==> config.mk <==
export PLATFORM = ihp-sg13g2
export DESIGN_NAME = cond_issue_ctrl_flat
export DESIGN_NICKNAME = d
export VERILOG_FILES = /design/src/rtl/cond_pkg.sv /design/src/rtl/cond_issue_ctrl_if.sv /design/src/rtl/arm_cond_eval.sv /design/src/rtl/cond_issue_ctrl.sv /design/src/flat_wrapper.sv
export SDC_FILE = /design/constraint.sdc
export NUM_CORES = 1
export LEC_CHECK = 0
export BUFFER_PORTS_ARGS = -buffer_cell sg13g2_buf_4
export CORE_AREA = 35 35 98 101
export CTS_CLUSTER_SIZE = 5
export DETAILED_ROUTE_END_ITERATION = 8
export DIE_AREA = 0 0 133 136
export SYNTH_ARGS = -nofsm -noshare
export SYNTH_HDL_FRONTEND = slang
export SYNTH_SLANG_ARGS = --single-unit
==> constraint.sdc <==
create_clock -name clk -period 3.4 [get_ports clk]
set_input_delay 0.68 -clock clk [delete_from_list [all_inputs] [get_ports clk]]
set_output_delay 0.68 -clock clk [all_outputs]
set_load 0.1 [all_outputs]
==> src/rtl/cond_pkg.sv <==
// Shared definitions for ARM condition-code handling: condition encodings,
// NZCV bit positions and the EXE slot record used by the issue controller.
package cond_pkg;

  localparam logic [3:0] COND_EQ = 4'b0000;
  localparam logic [3:0] COND_NE = 4'b0001;
  localparam logic [3:0] COND_CS = 4'b0010;
  localparam logic [3:0] COND_CC = 4'b0011;
  localparam logic [3:0] COND_MI = 4'b0100;
  localparam logic [3:0] COND_PL = 4'b0101;
  localparam logic [3:0] COND_VS = 4'b0110;
  localparam logic [3:0] COND_VC = 4'b0111;
  localparam logic [3:0] COND_HI = 4'b1000;
  localparam logic [3:0] COND_LS = 4'b1001;
  localparam logic [3:0] COND_GE = 4'b1010;
  localparam logic [3:0] COND_LT = 4'b1011;
  localparam logic [3:0] COND_GT = 4'b1100;
  localparam logic [3:0] COND_LE = 4'b1101;
  localparam logic [3:0] COND_AL = 4'b1110;
  localparam logic [3:0] COND_NV = 4'b1111;

  localparam int FLAG_N = 3;
  localparam int FLAG_Z = 2;
  localparam int FLAG_C = 1;
  localparam int FLAG_V = 0;

  typedef struct packed {
    logic valid;
    logic exec;
    logic s;
  } ex_slot_t;

  // AL and NV resolve without looking at the flags, so they never wait on them.
  function automatic logic is_uncond(input logic [3:0] cond);
    return (cond == COND_AL) || (cond == COND_NV);
  endfunction

endpackage

==> src/rtl/cond_issue_ctrl_if.sv <==
// ID / writeback / EXE signal bundle of the conditional issue controller.
interface cond_issue_ctrl_if;

  logic       id_valid;
  logic [3:0] id_cond;
  logic       id_s;
  logic       id_ready;
  logic       wb_s;
  logic [3:0] wb_stat_bits;
  logic       flush;
  logic       ex_valid;
  logic       ex_exec;
  logic       ex_s;
  logic [3:0] flags;
  logic       err_underflow;

  modport master (
    output id_valid, id_cond, id_s, wb_s, wb_stat_bits, flush,
    input  id_ready, ex_valid, ex_exec, ex_s, flags, err_underflow
  );

  modport slave (
    input  id_valid, id_cond, id_s, wb_s, wb_stat_bits, flush,
    output id_ready, ex_valid, ex_exec, ex_s, flags, err_underflow
  );

endinterface

==> src/rtl/arm_cond_eval.sv <==
// Pure combinational ARM condition evaluator: does cond pass for the given NZCV?
module arm_cond_eval
  import cond_pkg::*;
(
  input  logic [3:0] cond,
  input  logic [3:0] nzcv,
  output logic       pass
);

  logic n, z, c, v;

  assign n = nzcv[FLAG_N];
  assign z = nzcv[FLAG_Z];
  assign c = nzcv[FLAG_C];
  assign v = nzcv[FLAG_V];

  always_comb begin
    pass = 1'b0;
    case (cond)
      COND_EQ: pass = z;
      COND_NE: pass = ~z;
      COND_CS: pass = c;
      COND_CC: pass = ~c;
      COND_MI: pass = n;
      COND_PL: pass = ~n;
      COND_VS: pass = v;
      COND_VC: pass = ~v;
      COND_HI: pass = c & ~z;
      COND_LS: pass = ~c | z;
      COND_GE: pass = (n == v);
      COND_LT: pass = (n != v);
      COND_GT: pass = ~z & (n == v);
      COND_LE: pass = z | (n != v);
      COND_AL: pass = 1'b1;
      COND_NV: pass = 1'b0;
      default: pass = 1'b0;
    endcase
  end

endmodule

==> src/rtl/cond_issue_ctrl.sv <==
// Issues ID instructions into EXE with an execute/annul bit, holding ID back
// while the flags it depends on are still owed by in-flight flag setters.
module cond_issue_ctrl
  import cond_pkg::*;
#(
  parameter int MAX_PEND = 3,
  parameter int FWD      = 1
)
(
  input logic         clk,
  input logic         rst_n,
  cond_issue_ctrl_if.slave bus
);

  localparam int PW = $clog2(MAX_PEND + 1);
  localparam int SW = PW + 2;
  localparam logic [PW-1:0] PEND_MAX = PW'(MAX_PEND);
  localparam logic [PW-1:0] PEND_ONE = PW'(1);
  localparam logic [SW-1:0] PEND_MAX_W = SW'(MAX_PEND);

  logic [PW-1:0] pending;
  logic [PW-1:0] pend_next;
  logic [3:0]    flags_q;
  logic          err_q;
  ex_slot_t      ex_q;

  logic          bypass;
  logic          fresh;
  logic [3:0]    eff;
  logic          pass;
  logic          stall_flags;
  logic          stall_full;
  logic          ready;
  logic          accept;
  logic          inc;
  logic          kill;
  logic [SW-1:0] up;
  logic [SW-1:0] down;
  logic [SW-1:0] diff;

  // The last outstanding setter writing back this cycle makes its flags usable immediately.
  assign bypass = (FWD != 0) && bus.wb_s && (pending == PEND_ONE);
  assign fresh  = (pending == '0) || bypass;
  assign eff    = bypass ? bus.wb_stat_bits : flags_q;

  arm_cond_eval u_eval (
    .cond (bus.id_cond),
    .nzcv (eff),
    .pass (pass)
  );

  assign stall_flags = bus.id_valid && !is_uncond(bus.id_cond) && !fresh;
  assign stall_full  = bus.id_valid && bus.id_s && (pending == PEND_MAX) && !bus.wb_s;
  assign ready       = !(stall_flags || stall_full);
  assign accept      = bus.id_valid && ready;
  assign inc         = accept && bus.id_s && pass;
  assign kill        = bus.flush && ex_q.valid && ex_q.s;

  // All same-cycle pending events are netted first, then clamped to 0..MAX_PEND.
  always_comb begin
    up        = SW'(pending) + SW'(inc);
    down      = SW'(bus.wb_s) + SW'(kill);
    diff      = '0;
    pend_next = '0;
    if (up > down) begin
      diff = up - down;
      if (diff > PEND_MAX_W) pend_next = PEND_MAX;
      else                   pend_next = diff[PW-1:0];
    end
  end

  always_ff @(posedge clk or negedge rst_n) begin
    if (!rst_n) begin
      pending <= '0;
      flags_q <= '0;
      err_q   <= 1'b0;
      ex_q    <= '0;
    end else begin
      pending <= pend_next;
      if (bus.wb_s) flags_q <= bus.wb_stat_bits;
      if (bus.wb_s && (pending == '0)) err_q <= 1'b1;
      ex_q.valid <= accept && !bus.flush;
      ex_q.exec  <= accept && !bus.flush && pass;
      ex_q.s     <= accept && !bus.flush && pass && bus.id_s;
    end
  end

  assign bus.id_ready      = ready;
  assign bus.ex_valid      = ex_q.valid;
  assign bus.ex_exec       = ex_q.exec;
  assign bus.ex_s          = ex_q.s;
  assign bus.flags         = flags_q;
  assign bus.err_underflow = err_q;

endmodule

==> src/flat_wrapper.sv <==
// flat-port wrapper written by rule: the top's interface ports become plain ports
module cond_issue_ctrl_flat import cond_pkg::*;
#(
  parameter int MAX_PEND = 3,
  parameter int FWD      = 1
)
  (clk, rst_n, bus_id_valid, bus_id_cond, bus_id_s, bus_wb_s, bus_wb_stat_bits, bus_flush, bus_id_ready, bus_ex_valid, bus_ex_exec, bus_ex_s, bus_flags, bus_err_underflow);
  cond_issue_ctrl_if bus_i ();
  input logic clk;
  input logic rst_n;
  input wire logic [$bits(bus_i.id_valid)-1:0] bus_id_valid;
  input wire logic [$bits(bus_i.id_cond)-1:0] bus_id_cond;
  input wire logic [$bits(bus_i.id_s)-1:0] bus_id_s;
  input wire logic [$bits(bus_i.wb_s)-1:0] bus_wb_s;
  input wire logic [$bits(bus_i.wb_stat_bits)-1:0] bus_wb_stat_bits;
  input wire logic [$bits(bus_i.flush)-1:0] bus_flush;
  output wire logic [$bits(bus_i.id_ready)-1:0] bus_id_ready;
  output wire logic [$bits(bus_i.ex_valid)-1:0] bus_ex_valid;
  output wire logic [$bits(bus_i.ex_exec)-1:0] bus_ex_exec;
  output wire logic [$bits(bus_i.ex_s)-1:0] bus_ex_s;
  output wire logic [$bits(bus_i.flags)-1:0] bus_flags;
  output wire logic [$bits(bus_i.err_underflow)-1:0] bus_err_underflow;
  assign bus_i.id_valid = bus_id_valid;
  assign bus_i.id_cond = bus_id_cond;
  assign bus_i.id_s = bus_id_s;
  assign bus_i.wb_s = bus_wb_s;
  assign bus_i.wb_stat_bits = bus_wb_stat_bits;
  assign bus_i.flush = bus_flush;
  assign bus_id_ready = bus_i.id_ready;
  assign bus_ex_valid = bus_i.ex_valid;
  assign bus_ex_exec = bus_i.ex_exec;
  assign bus_ex_s = bus_i.ex_s;
  assign bus_flags = bus_i.flags;
  assign bus_err_underflow = bus_i.err_underflow;
  cond_issue_ctrl #(.MAX_PEND(MAX_PEND), .FWD(FWD)) u_core (.clk(clk), .rst_n(rst_n), .bus(bus_i));
endmodule
==> impl_metrics.py, run 1 <==
metrics = {
    "layout": {
        "num-nets-final": 121,
        "antenna-diode-count": 0,
        "fillers": 244,
        "drive_above_1_share_pct": 24.8,
        "final_cell_area_um2": 1650,
        "area_growth_pct": 25.1,
        "fin_cells": 105,
    },
    "sta": {
        "drv_fanout": 0,
        "worst_slew_pin_slew_ps": 254,
        "period_share_pct": 62.3,
        "finalSetupViolCount": 0,
        "slew_headroom_pct": 89.9,
        "rsz0062_at_grt": "false",
        "setup_tns_ps": 0,
        "finalClockSkew_ps": 0.581,
        "timing.hold.ws_ps": 293,
        "slew_violations": 0,
        "hold_violations": 0,
        "fmax_mhz": 472,
        "fin_crit_ps": 2120,
    },
    "synthesis": {
        "yosys.area.top_type_share_pct": 37.2,
        "netlist_area_um2": 1320,
        "yosysSeqAreaShare_pct": 37.2,
        "ys_top_cells_by_area": "dfrbpq_1 37%, mux2_1 15%, nand2_1 5.0%, o21ai_1 4.1%, nand3b_1 3.9%",
        "yosysTopAreaCell": "dfrbpq_1",
        "synth_cells": 80,
        "yosys_most_used_dff": "dfrbpq_1",
        "synth_compound_area_share_pct": 11.3,
        "synthSimpleGateAreaFrac_pct": 24.1,
        "synth_comb_area_leader": "simple AND/OR/NAND/NOR gates",
        "ys_ff_latch": 10,
        "ys_top_cells_by_count": "11 x mux2_1, 10 x dfrbpq_1, 9 x nand2_1",
        "synthDistinctLibCells": 24,
        "synth_most_common_cell": "mux2_1",
        "ys_warn_count": 1,
        "synth_area_per_cell_um2": 16.4,
        "synth_fp_nets": 94,
        "synth_mux_area_share_pct": 19.6,
        "synth-xor-area-share_pct": 3.31,
    },
    "critical_path": {
        "crit_required_ps": 2720,
        "crit_type": "in2out",
        "max_stage_delay_ps": 200,
        "cp-start-kind": "input pin",
        "critPathMaxFanout": 8,
        "crit_chain": "buf_4 > nor2b_1 > a21oi_1 > o21ai_1 > nand2_1 > buf_4",
        "cpMostUsedCell": "buf_4",
        "cp-end-kind": "output port",
        "crit_slowest_cell": "nor2b_1",
        "cp_data_arrival_time_ps": 1440,
    },
    "global_route": {
        "use_metal2_pct": 5.20,
        "grt_antenna_before_repair": 0,
        "grt_util_all_layers_pct": 2.41,
        "grt-ovfl-total": 0,
        "metal4_usage_pct": 0,
        "grt_pass1_wl_mm": 4.73,
        "grt_pass1_vias": 706,
        "grt_max_degree": 9,
        "use_metal3_pct": 4.49,
        "busiest_layer": "Metal2",
    },
    "pwr": {
        "p_sw_share_pct": 29.4,
        "power.leakage_nw": 143,
        "p_clk_share_pct": 11.9,
        "internal_power_w": 0.000238,
        "seqPwrFrac_pct": 53.5,
        "p_comb_share_pct": 34.6,
        "netSwitchingPower_w": 0.0000990,
        "ir_drop_v": 0.00105,
        "cellPowerDensity_nw_per_um2": 205,
    },
    "drt": {
        "first_iter_violations": 5,
        "route.detailed.drc": 0,
        "via_per_inst": 6.07,
        "wire_per_inst_um": 29.2,
        "ant_nets": 0,
        "dr.pass1.iters": 3,
        "vias": 637,
        "wl_mm": 3.06,
    },
    "flow_run": {
        "drv_cap": 0,
    },
    "floorplanning": {
        "core-area_um2": 3800,
        "num_rows": 16,
        "nWellTaps": 0,
        "start_util_pct": 34.6,
        "die_y_um": 136,
        "io_pins": 23,
        "die-area_um2": 18100,
        "die_x_um": 133,
    },
    "placed_design": {
        "place_area_um2": 1620,
        "dp_cells": 102,
        "port_buffers": 22,
        "dp_hpwl_mm": 2.65,
        "place_congestion": 0.491,
    },
    "clock_tree": {
        "cts_tree": "built",
        "cts-htree-levels": 1,
        "cts-buffers-inserted": 3,
        "postCtsSetupBuffers": 0,
        "cts.root.buffer_cell": "buf_2",
        "clk_pin_slew_ps": 50,
        "cts_resized": 0,
        "cts.path.max_buffers": 2,
        "hold_buffers": 0,
        "clkSinkCount": 10,
        "clk_latency_ps": 160,
    },
    "outcome": {
        "status": "complete, no violations",
    },
    "min_path": {
        "min_path_type": "reg2reg",
    },
}
path summary, 6_finish.rpt:
path	slack, ps	end	from	cells after the start
max in group asynchronous	2420	u_core.bus.ex_valid	rst_n	2
setup reg to reg	1890	u_core.pending[1]	u_core.pending[0]	7
setup / recovery	1280	bus_id_ready	bus_wb_s	6
min in group asynchronous	700	u_core.bus.flags[2]	rst_n	1
hold / removal	290	u_core.bus.err_underflow	u_core.bus.err_underflow	1
hold reg to reg	290	u_core.bus.err_underflow	u_core.bus.err_underflow	1
routing by layer:
metal	routed length, um	vias up
Metal5	0	-
Metal4	7	0
Metal1	-	346
Metal3	1630	2
Metal2	1430	289
cell families after synthesis:
kind of cell / after synthesis
AOI/OAI and AO/OA: 14
muxes: 13
xor gates and xnor gates: 3
buffers and inverters: 7
and+or+nand+nor: 33
DFF: 10
worst max-delay path: cells and delay by family:
family / cells / cell delay [ps]
AO/OA/AOI/OAI: 2 / 250
AND/OR/NAND/NOR: 2 / 280
buffers and inverters: 2 / 230
power by group through the flow:
stage                     sequential [W]  combinational, W  clock [W]
final                           0.000180          0.000116  0.0000402
after global routing            0.000181          0.000125  0.0000440
after CTS                       0.000180          0.000118  0.0000409
after detailed placement        0.000182          0.000117          0
after global placement          0.000183          0.000115          0
after floorplan                 0.000209         0.0000546          0
per-stage QoR:
| step | util, % | total power (W) | setup slack [ps] |
|---|---|---|---|
| 3_3_place_gp | 42.6 | 0.000298 | 1300 |
| 4_1_cts | 43.3 | 0.000339 | 1280 |
| 6_report | 43.3 | 0.000337 | 1280 |
| 3_5_place_dp | 42.6 | 0.000300 | 1280 |
| 2_1_floorplan | - | 0.000264 | 1130 |
| 5_1_grt | 43.3 | 0.000350 | 1160 |
registers in the layout, summed over array words and instances (netlist names):
| signal | count |
|---|---|
| u_core.bus.flags | 4 |
| u_core.pending | 2 |
| u_core.bus.err_underflow | 1 |
| u_core.bus.ex_exec | 1 |
| u_core.bus.ex_s | 1 |
| u_core.bus.ex_valid | 1 |
cells in the final DEF (no fill, tap or decap), types with 3 or more instances in the layout:
cell type,netlist,routed
buf_4,0,22
mux2_1,11,11
dfrbpq_1,10,10
nand2_1,9,9
o21ai_1,6,6
inv_1,5,5
nand3_1,4,4
nand3b_1,4,4
and2_1,4,4
nor2b_1,3,3
a21o_1,3,3
xnor2_1,3,3
a21oi_1,3,3
buf_2,0,3
final cells by class:
cell class | instances | area [um2] | share of cell area [%]
Inverter | 5 | 27.2 | 1.65
Sequential cell | 10 | 490 | 29.8
Clock buffer | 3 | 27.2 | 1.65
Timing Repair Buffer | 24 | 334 | 20.3
Multi-Input combinational cell | 63 | 767 | 46.6
Note: power is estimated with default switching activity, not from simulation.
==> run 2, diff against run 1 <==
ABC_AREA = 1   (was default)
clock period = 2.22 ns   (was 3.4 ns; I/O delays follow)
==> run 2 against run 1 <==
Against the previous run:
- wire length is 7.4% higher
- register-to-register slack worse by 1500 ps
- clock skew hardly changed
- core utilization is 3.4 points higher
- first-iteration DRC count grew to 4.4 times the previous value
==> impl_metrics.py, run 2 <==
metrics = {
    "outcome": {
        "status": "complete, no violations",
    },
    "drt": {
        "wl_mm": 3.29,
        "wire_per_inst_um": 21.8,
        "ant_nets": 0,
        "first_iter_violations": 22,
        "via_per_inst": 5.50,
        "vias": 830,
        "route.detailed.drc": 0,
        "dr.pass1.iters": 4,
    },
    "layout": {
        "num-nets-final": 167,
        "drive_above_1_share_pct": 19.2,
        "antenna-diode-count": 0,
        "fillers": 249,
        "largest_reg_flops": 4,
        "area_growth_pct": 20.9,
        "layout_commonest_cell": "nand2_1",
        "mostFrequentLayoutCells": "37 x nand2_1, 22 x buf_4, 18 x inv_1",
        "seq_area_um2": 490,
        "utilization_pct": 46.7,
        "multi_input_area_um2": 818,
    },
    "floorplanning": {
        "io_pins": 23,
        "die-area_um2": 18100,
        "die_x_um": 133,
        "start_util_pct": 38.6,
        "nWellTaps": 0,
        "num_rows": 16,
        "die_y_um": 136,
        "core-area_um2": 3800,
    },
    "synthesis": {
        "synth_fp_nets": 140,
        "ys_top_cells_by_area": "dfrbpq_1 33%, nand2_1 18%, nand3_1 11%, inv_1 6.7%, nor2_1 6.4%",
        "synth_most_common_cell": "nand2_1",
        "ys_top_cells_by_count": "37 x nand2_1, 18 x inv_1, 17 x nand3_1",
        "synth_cells": 126,
        "ys_ff_latch": 10,
        "synthDistinctLibCells": 23,
        "ys_warn_count": 1,
        "yosysSeqAreaShare_pct": 33.4,
        "netlist_area_um2": 1470,
        "yosys.area.top_type_share_pct": 33.4,
        "yosys_most_used_dff": "dfrbpq_1",
        "synth_area_per_cell_um2": 11.6,
        "yosysTopAreaCell": "dfrbpq_1",
    },
    "sta": {
        "rsz0062_at_grt": "false",
        "fin_ws_ps": 354,
        "hold_violations": 0,
        "timing.hold.ws_ps": 299,
        "fin_crit_ps": 1870,
        "fmax_mhz": 536,
        "setup_tns_ps": 0,
        "period_share_pct": 84.0,
        "worst_slew_pin_slew_ps": 232,
        "slew_violations": 0,
        "finalClockSkew_ps": 0.361,
        "finalSetupViolCount": 0,
        "drv_fanout": 0,
        "slew_headroom_pct": 90.7,
    },
    "min_path": {
        "min_path_type": "reg2reg",
    },
    "clock_tree": {
        "clkSinkCount": 10,
        "cts_tree": "built",
        "cts.path.max_buffers": 2,
        "cts_resized": 0,
        "hold_buffers": 0,
        "clk_pin_slew_ps": 50,
        "postCtsSetupBuffers": 0,
        "clk_latency_ps": 150,
        "cts-htree-levels": 1,
        "cts-buffers-inserted": 3,
        "cts.root.buffer_cell": "buf_2",
    },
    "pwr": {
        "cellPowerDensity_nw_per_um2": 347,
        "ir_drop_v": 0.00178,
        "power.leakage_nw": 134,
    },
    "global_route": {
        "grt-ovfl-total": 0,
        "grt_util_all_layers_pct": 2.47,
        "grt_pass1_wl_mm": 4.99,
        "grt_max_degree": 9,
        "grt_pass1_vias": 834,
        "grt_antenna_before_repair": 0,
    },
    "critical_path": {
        "cp-end-kind": "register",
        "cp-start-kind": "input pin",
        "cp_data_arrival_time_ps": 1910,
        "crit_type": "in2reg",
        "crit_required_ps": 2260,
        "critPathMaxFanout": 7,
    },
    "flow_run": {
        "drv_cap": 0,
    },
    "placed_design": {
        "dp_hpwl_mm": 2.95,
        "place_congestion": 0.482,
        "port_buffers": 22,
        "dp_slack_ps": 180,
    },
}
run 2: cell types whose count changed in the layout (fill, tap and decap cells not counted), sizes merged, moves of 3 or more:
cell / before / now
nand2: 9 / 38
inv: 5 / 18
nand3: 4 / 17
nor2: 2 / 14
mux2: 12 / 1
nand3b: 4 / 0
o21ai: 6 / 9
run 2: area by class of cell:
type / instances / share of cell area, %
Sequential cell: 10 / 27.6
Timing Repair Buffer: 25 / 19.2
Multi-Input combinational cell: 95 / 46.1
Inverter: 18 / 5.52
Clock buffer: 3 / 1.53
run 2: path summary, 6_finish.rpt:
path | cells after the start | to | slack, ps | start
min in group asynchronous | 1 | u_core.bus.flags[3] | 480 | rst_n
worst max-delay path | 12 | u_core.pending[0] | 350 | bus_wb_s
worst min-delay path | 1 | u_core.bus.err_underflow | 300 | u_core.bus.err_underflow
worst min register to register | 1 | u_core.bus.err_underflow | 300 | u_core.bus.err_underflow
max in group asynchronous | 2 | u_core.bus.ex_s | 1510 | rst_n
worst max register to register | 12 | u_core.pending[0] | 420 | u_core.pending[1]
run 2: critical path, cell delays in order:
cell and delay (ps):
buf_4 70, nand3_1 210, o21ai_1 240, nor2b_2 170, nand2_1 60, nand2_1 40, nand3_1 90, nand2_2 70
nand4_1 170, nand3_1 130, and2_1 130, a21oi_2 60
run 2: report_power, final:
part / internal, W / switching, W / total, W
clock: 0.0000268 / 0.0000339 / 0.0000608
sequential: 0.000276 / 0.0000152 / 0.000291
combinational: 0.0000885 / 0.000176 / 0.000265
total: 0.000391 / 0.000225 / 0.000616
run 2: routing by layer:
layer	wire, um	track usage [%]
Metal3	1310	3.67
Metal2	1940	6.54
Metal5	0	0
Metal4	36	0
run 2: kinds of logic after synthesis:
family | synth area share (%)
AO/OA/AOI/OAI | 8.65
multiplexers | 1.24
XOR/XNOR | 2.97
AND/OR/NAND/NOR | 42.9
flip-flops | 33.4
buffers and inverters | 10.9
run 2: stage by stage:
step / cells / total power (W) / cell area (um2)
2_1_floorplan: 126 / 0.000508 / 1470
3_3_place_gp: 148 / 0.000558 / 1750
3_5_place_dp: 148 / 0.000563 / 1750
4_1_cts: 151 / 0.000624 / 1770
5_1_grt: 151 / 0.000652 / 1770
6_report: 151 / 0.000616 / 1770
==> run 3, diff against run 2 <==
clock period = 1.55 ns   (was 2.22 ns; I/O delays follow)
==> run 3 against run 2 <==
Against the previous run:
- the run now ends with negative setup slack unresolved
- global-route usage increased by 0.061 points
- critical path depth rose by 3
- wire length increased by 0.52%
- clock skew rose by 2.2 ps
- critical endpoint unchanged
- largest cell class unchanged
==> impl_metrics.py, run 3 (synthesis gave the netlist of run 2 again) <==
metrics = {
    "placed_design": {
        "dp_hpwl_mm": 2.87,
        "place_congestion": 0.503,
        "port_buffers": 22,
    },
    "critical_path": {
        "crit_required_ps": 1590,
        "crit_start": "bus_wb_s",
        "regToRegSetupSlack_ps": -50,
        "crit_type": "in2reg",
        "cp_data_arrival_time_ps": 1650,
        "cp-end-kind": "register",
        "critPathMaxFanout": 6,
        "timing.rr.start": "u_core.pending[1]",
        "critPathCapture": "u_core.pending[0]",
        "cp-start-kind": "input pin",
        "rr_worst_depth": 14,
        "timing.rr.end": "u_core.pending[0]",
    },
    "layout": {
        "num-nets-final": 188,
        "mostFrequentLayoutCells": "36 x nand2_1, 23 x buf_4, 22 x buf_1",
        "area_growth_pct": 32.8,
        "layout_commonest_cell": "nand2_1",
        "largest_reg_flops": 4,
        "antenna-diode-count": 0,
        "utilization_pct": 51.2,
        "drive_above_1_share_pct": 20.9,
    },
    "clock_tree": {
        "clk_pin_slew_ps": 50,
        "clk_latency_ps": 150,
        "cts-buffers-inserted": 3,
        "cts.path.max_buffers": 2,
        "cts-htree-levels": 1,
        "cts_tree": "built",
        "cts.root.buffer_cell": "buf_2",
        "clkSinkCount": 10,
    },
    "drt": {
        "vias": 876,
        "wire_per_inst_um": 19.2,
        "dr.pass1.iters": 4,
        "route.detailed.drc": 0,
        "wl_mm": 3.31,
        "via_per_inst": 5.09,
        "first_iter_violations": 39,
        "ant_nets": 0,
    },
    "sta": {
        "fin_crit_ps": 1620,
        "drv_fanout": 0,
        "slew_violations": 0,
        "period_share_pct": 104,
        "slew_headroom_pct": 92.6,
        "rsz0062_at_grt": "true",
        "setup_tns_ps": -101,
        "finalSetupViolCount": 2,
        "fin_ws_ps": -67.3,
        "hold_violations": 0,
        "fmax_mhz": 618,
        "finalClockSkew_ps": 2.60,
        "worst_slew_pin_slew_ps": 187,
    },
    "pwr": {
        "power.leakage_nw": 123,
        "cellPowerDensity_nw_per_um2": 490,
        "ir_drop_v": 0.00510,
        "power.total_w": 0.000955,
    },
    "floorplanning": {
        "start_util_pct": 38.6,
        "die_x_um": 133,
        "die-area_um2": 18100,
        "nWellTaps": 0,
        "die_y_um": 136,
        "io_pins": 23,
        "num_rows": 16,
        "core-area_um2": 3800,
    },
    "min_path": {
        "min_path_cells": 2,
        "min_path_type": "in2reg",
    },
    "global_route": {
        "grt_pass1_vias": 864,
        "grt_antenna_before_repair": 0,
        "grt_pass1_wl_mm": 5.23,
        "grt_max_degree": 8,
        "grt-ovfl-total": 0,
        "grt_util_all_layers_pct": 2.53,
    },
    "flow_run": {
        "drv_cap": 0,
    },
    "outcome": {
        "violations": "negative setup slack",
        "status": "finished, violations left",
    },
}
[run 3: cell types whose count changed in the layout (fill, tap and decap cells not counted), sizes merged]
cell / before / now
buf: 28 / 49
[run 3: what timing repair did]
item / CTS / global route
hold buffers: 0 / 0
setup buffers: 9 / 2
pin swaps: 5 / 11
setup endpoints to repair: 2 / 3
cloned: 0 / 0
gates resized for setup: 2 / 3
[run 3: layout make-up]
| type | instances | area, um2 |
|---|---|---|
| Inverter | 18 | 99.8 |
| Timing Repair Buffer | 46 | 503 |
| Multi-Input combinational cell | 95 | 827 |
| Clock buffer | 3 | 27.2 |
| Fill cell | 253 | 1850 |
| Sequential cell | 10 | 492 |
[run 3: report_power, final]
part	switching [W]	internal, W
clock	0.0000481	0.0000384
sequential	0.0000137	0.000397
combinational	0.000286	0.000172
[run 3: worst min path at each step]
stage | startpoint | to | slack [ps]
floorplan | bus_flush | u_core.bus.ex_s | 370
global placement | u_core.bus.err_underflow | u_core.bus.err_underflow | 290
detailed placement | u_core.bus.err_underflow | u_core.bus.err_underflow | 290
CTS | bus_flush | u_core.bus.ex_s | 280
global route | bus_flush | u_core.bus.ex_s | 280
finish | bus_flush | u_core.bus.ex_s | 290
[run 3: metrics by stage]
| stage | worst slack, ps | hold WS [ps] | cell area (um2) | cells |
|---|---|---|---|---|
| floorplan | 5.59 | 366 | 1470 | 126 |
| global placement | -147 | 286 | 1860 | 162 |
| detailed placement | -253 | 286 | 1860 | 162 |
| CTS | -30.6 | 283 | 1950 | 173 |
| global route | -202 | 277 | 1950 | 172 |
| finish | -67.3 | 287 | 1950 | 172 |
[run 3: metal layers]
metal   wire, um  track usage, %  up-vias
Metal1         -               -      495
Metal2      1930            6.74      371
Metal3      1360            3.73       10
Metal4        24               0        0
Metal5         0               0        -
[run 3: critical path, cell delays in order]
cell and delay [ps]:
buf_4 70, inv_1 50, nor2_2 120, nand3_1 120
nand2_1 90, nand2_1 70, nand3_1 60, nand2_1 60
nand2_1 40, nand3_1 90, nand2_2 70, nand4_1 170
nand3_1 130, nand3_1 140, a21oi_2 70
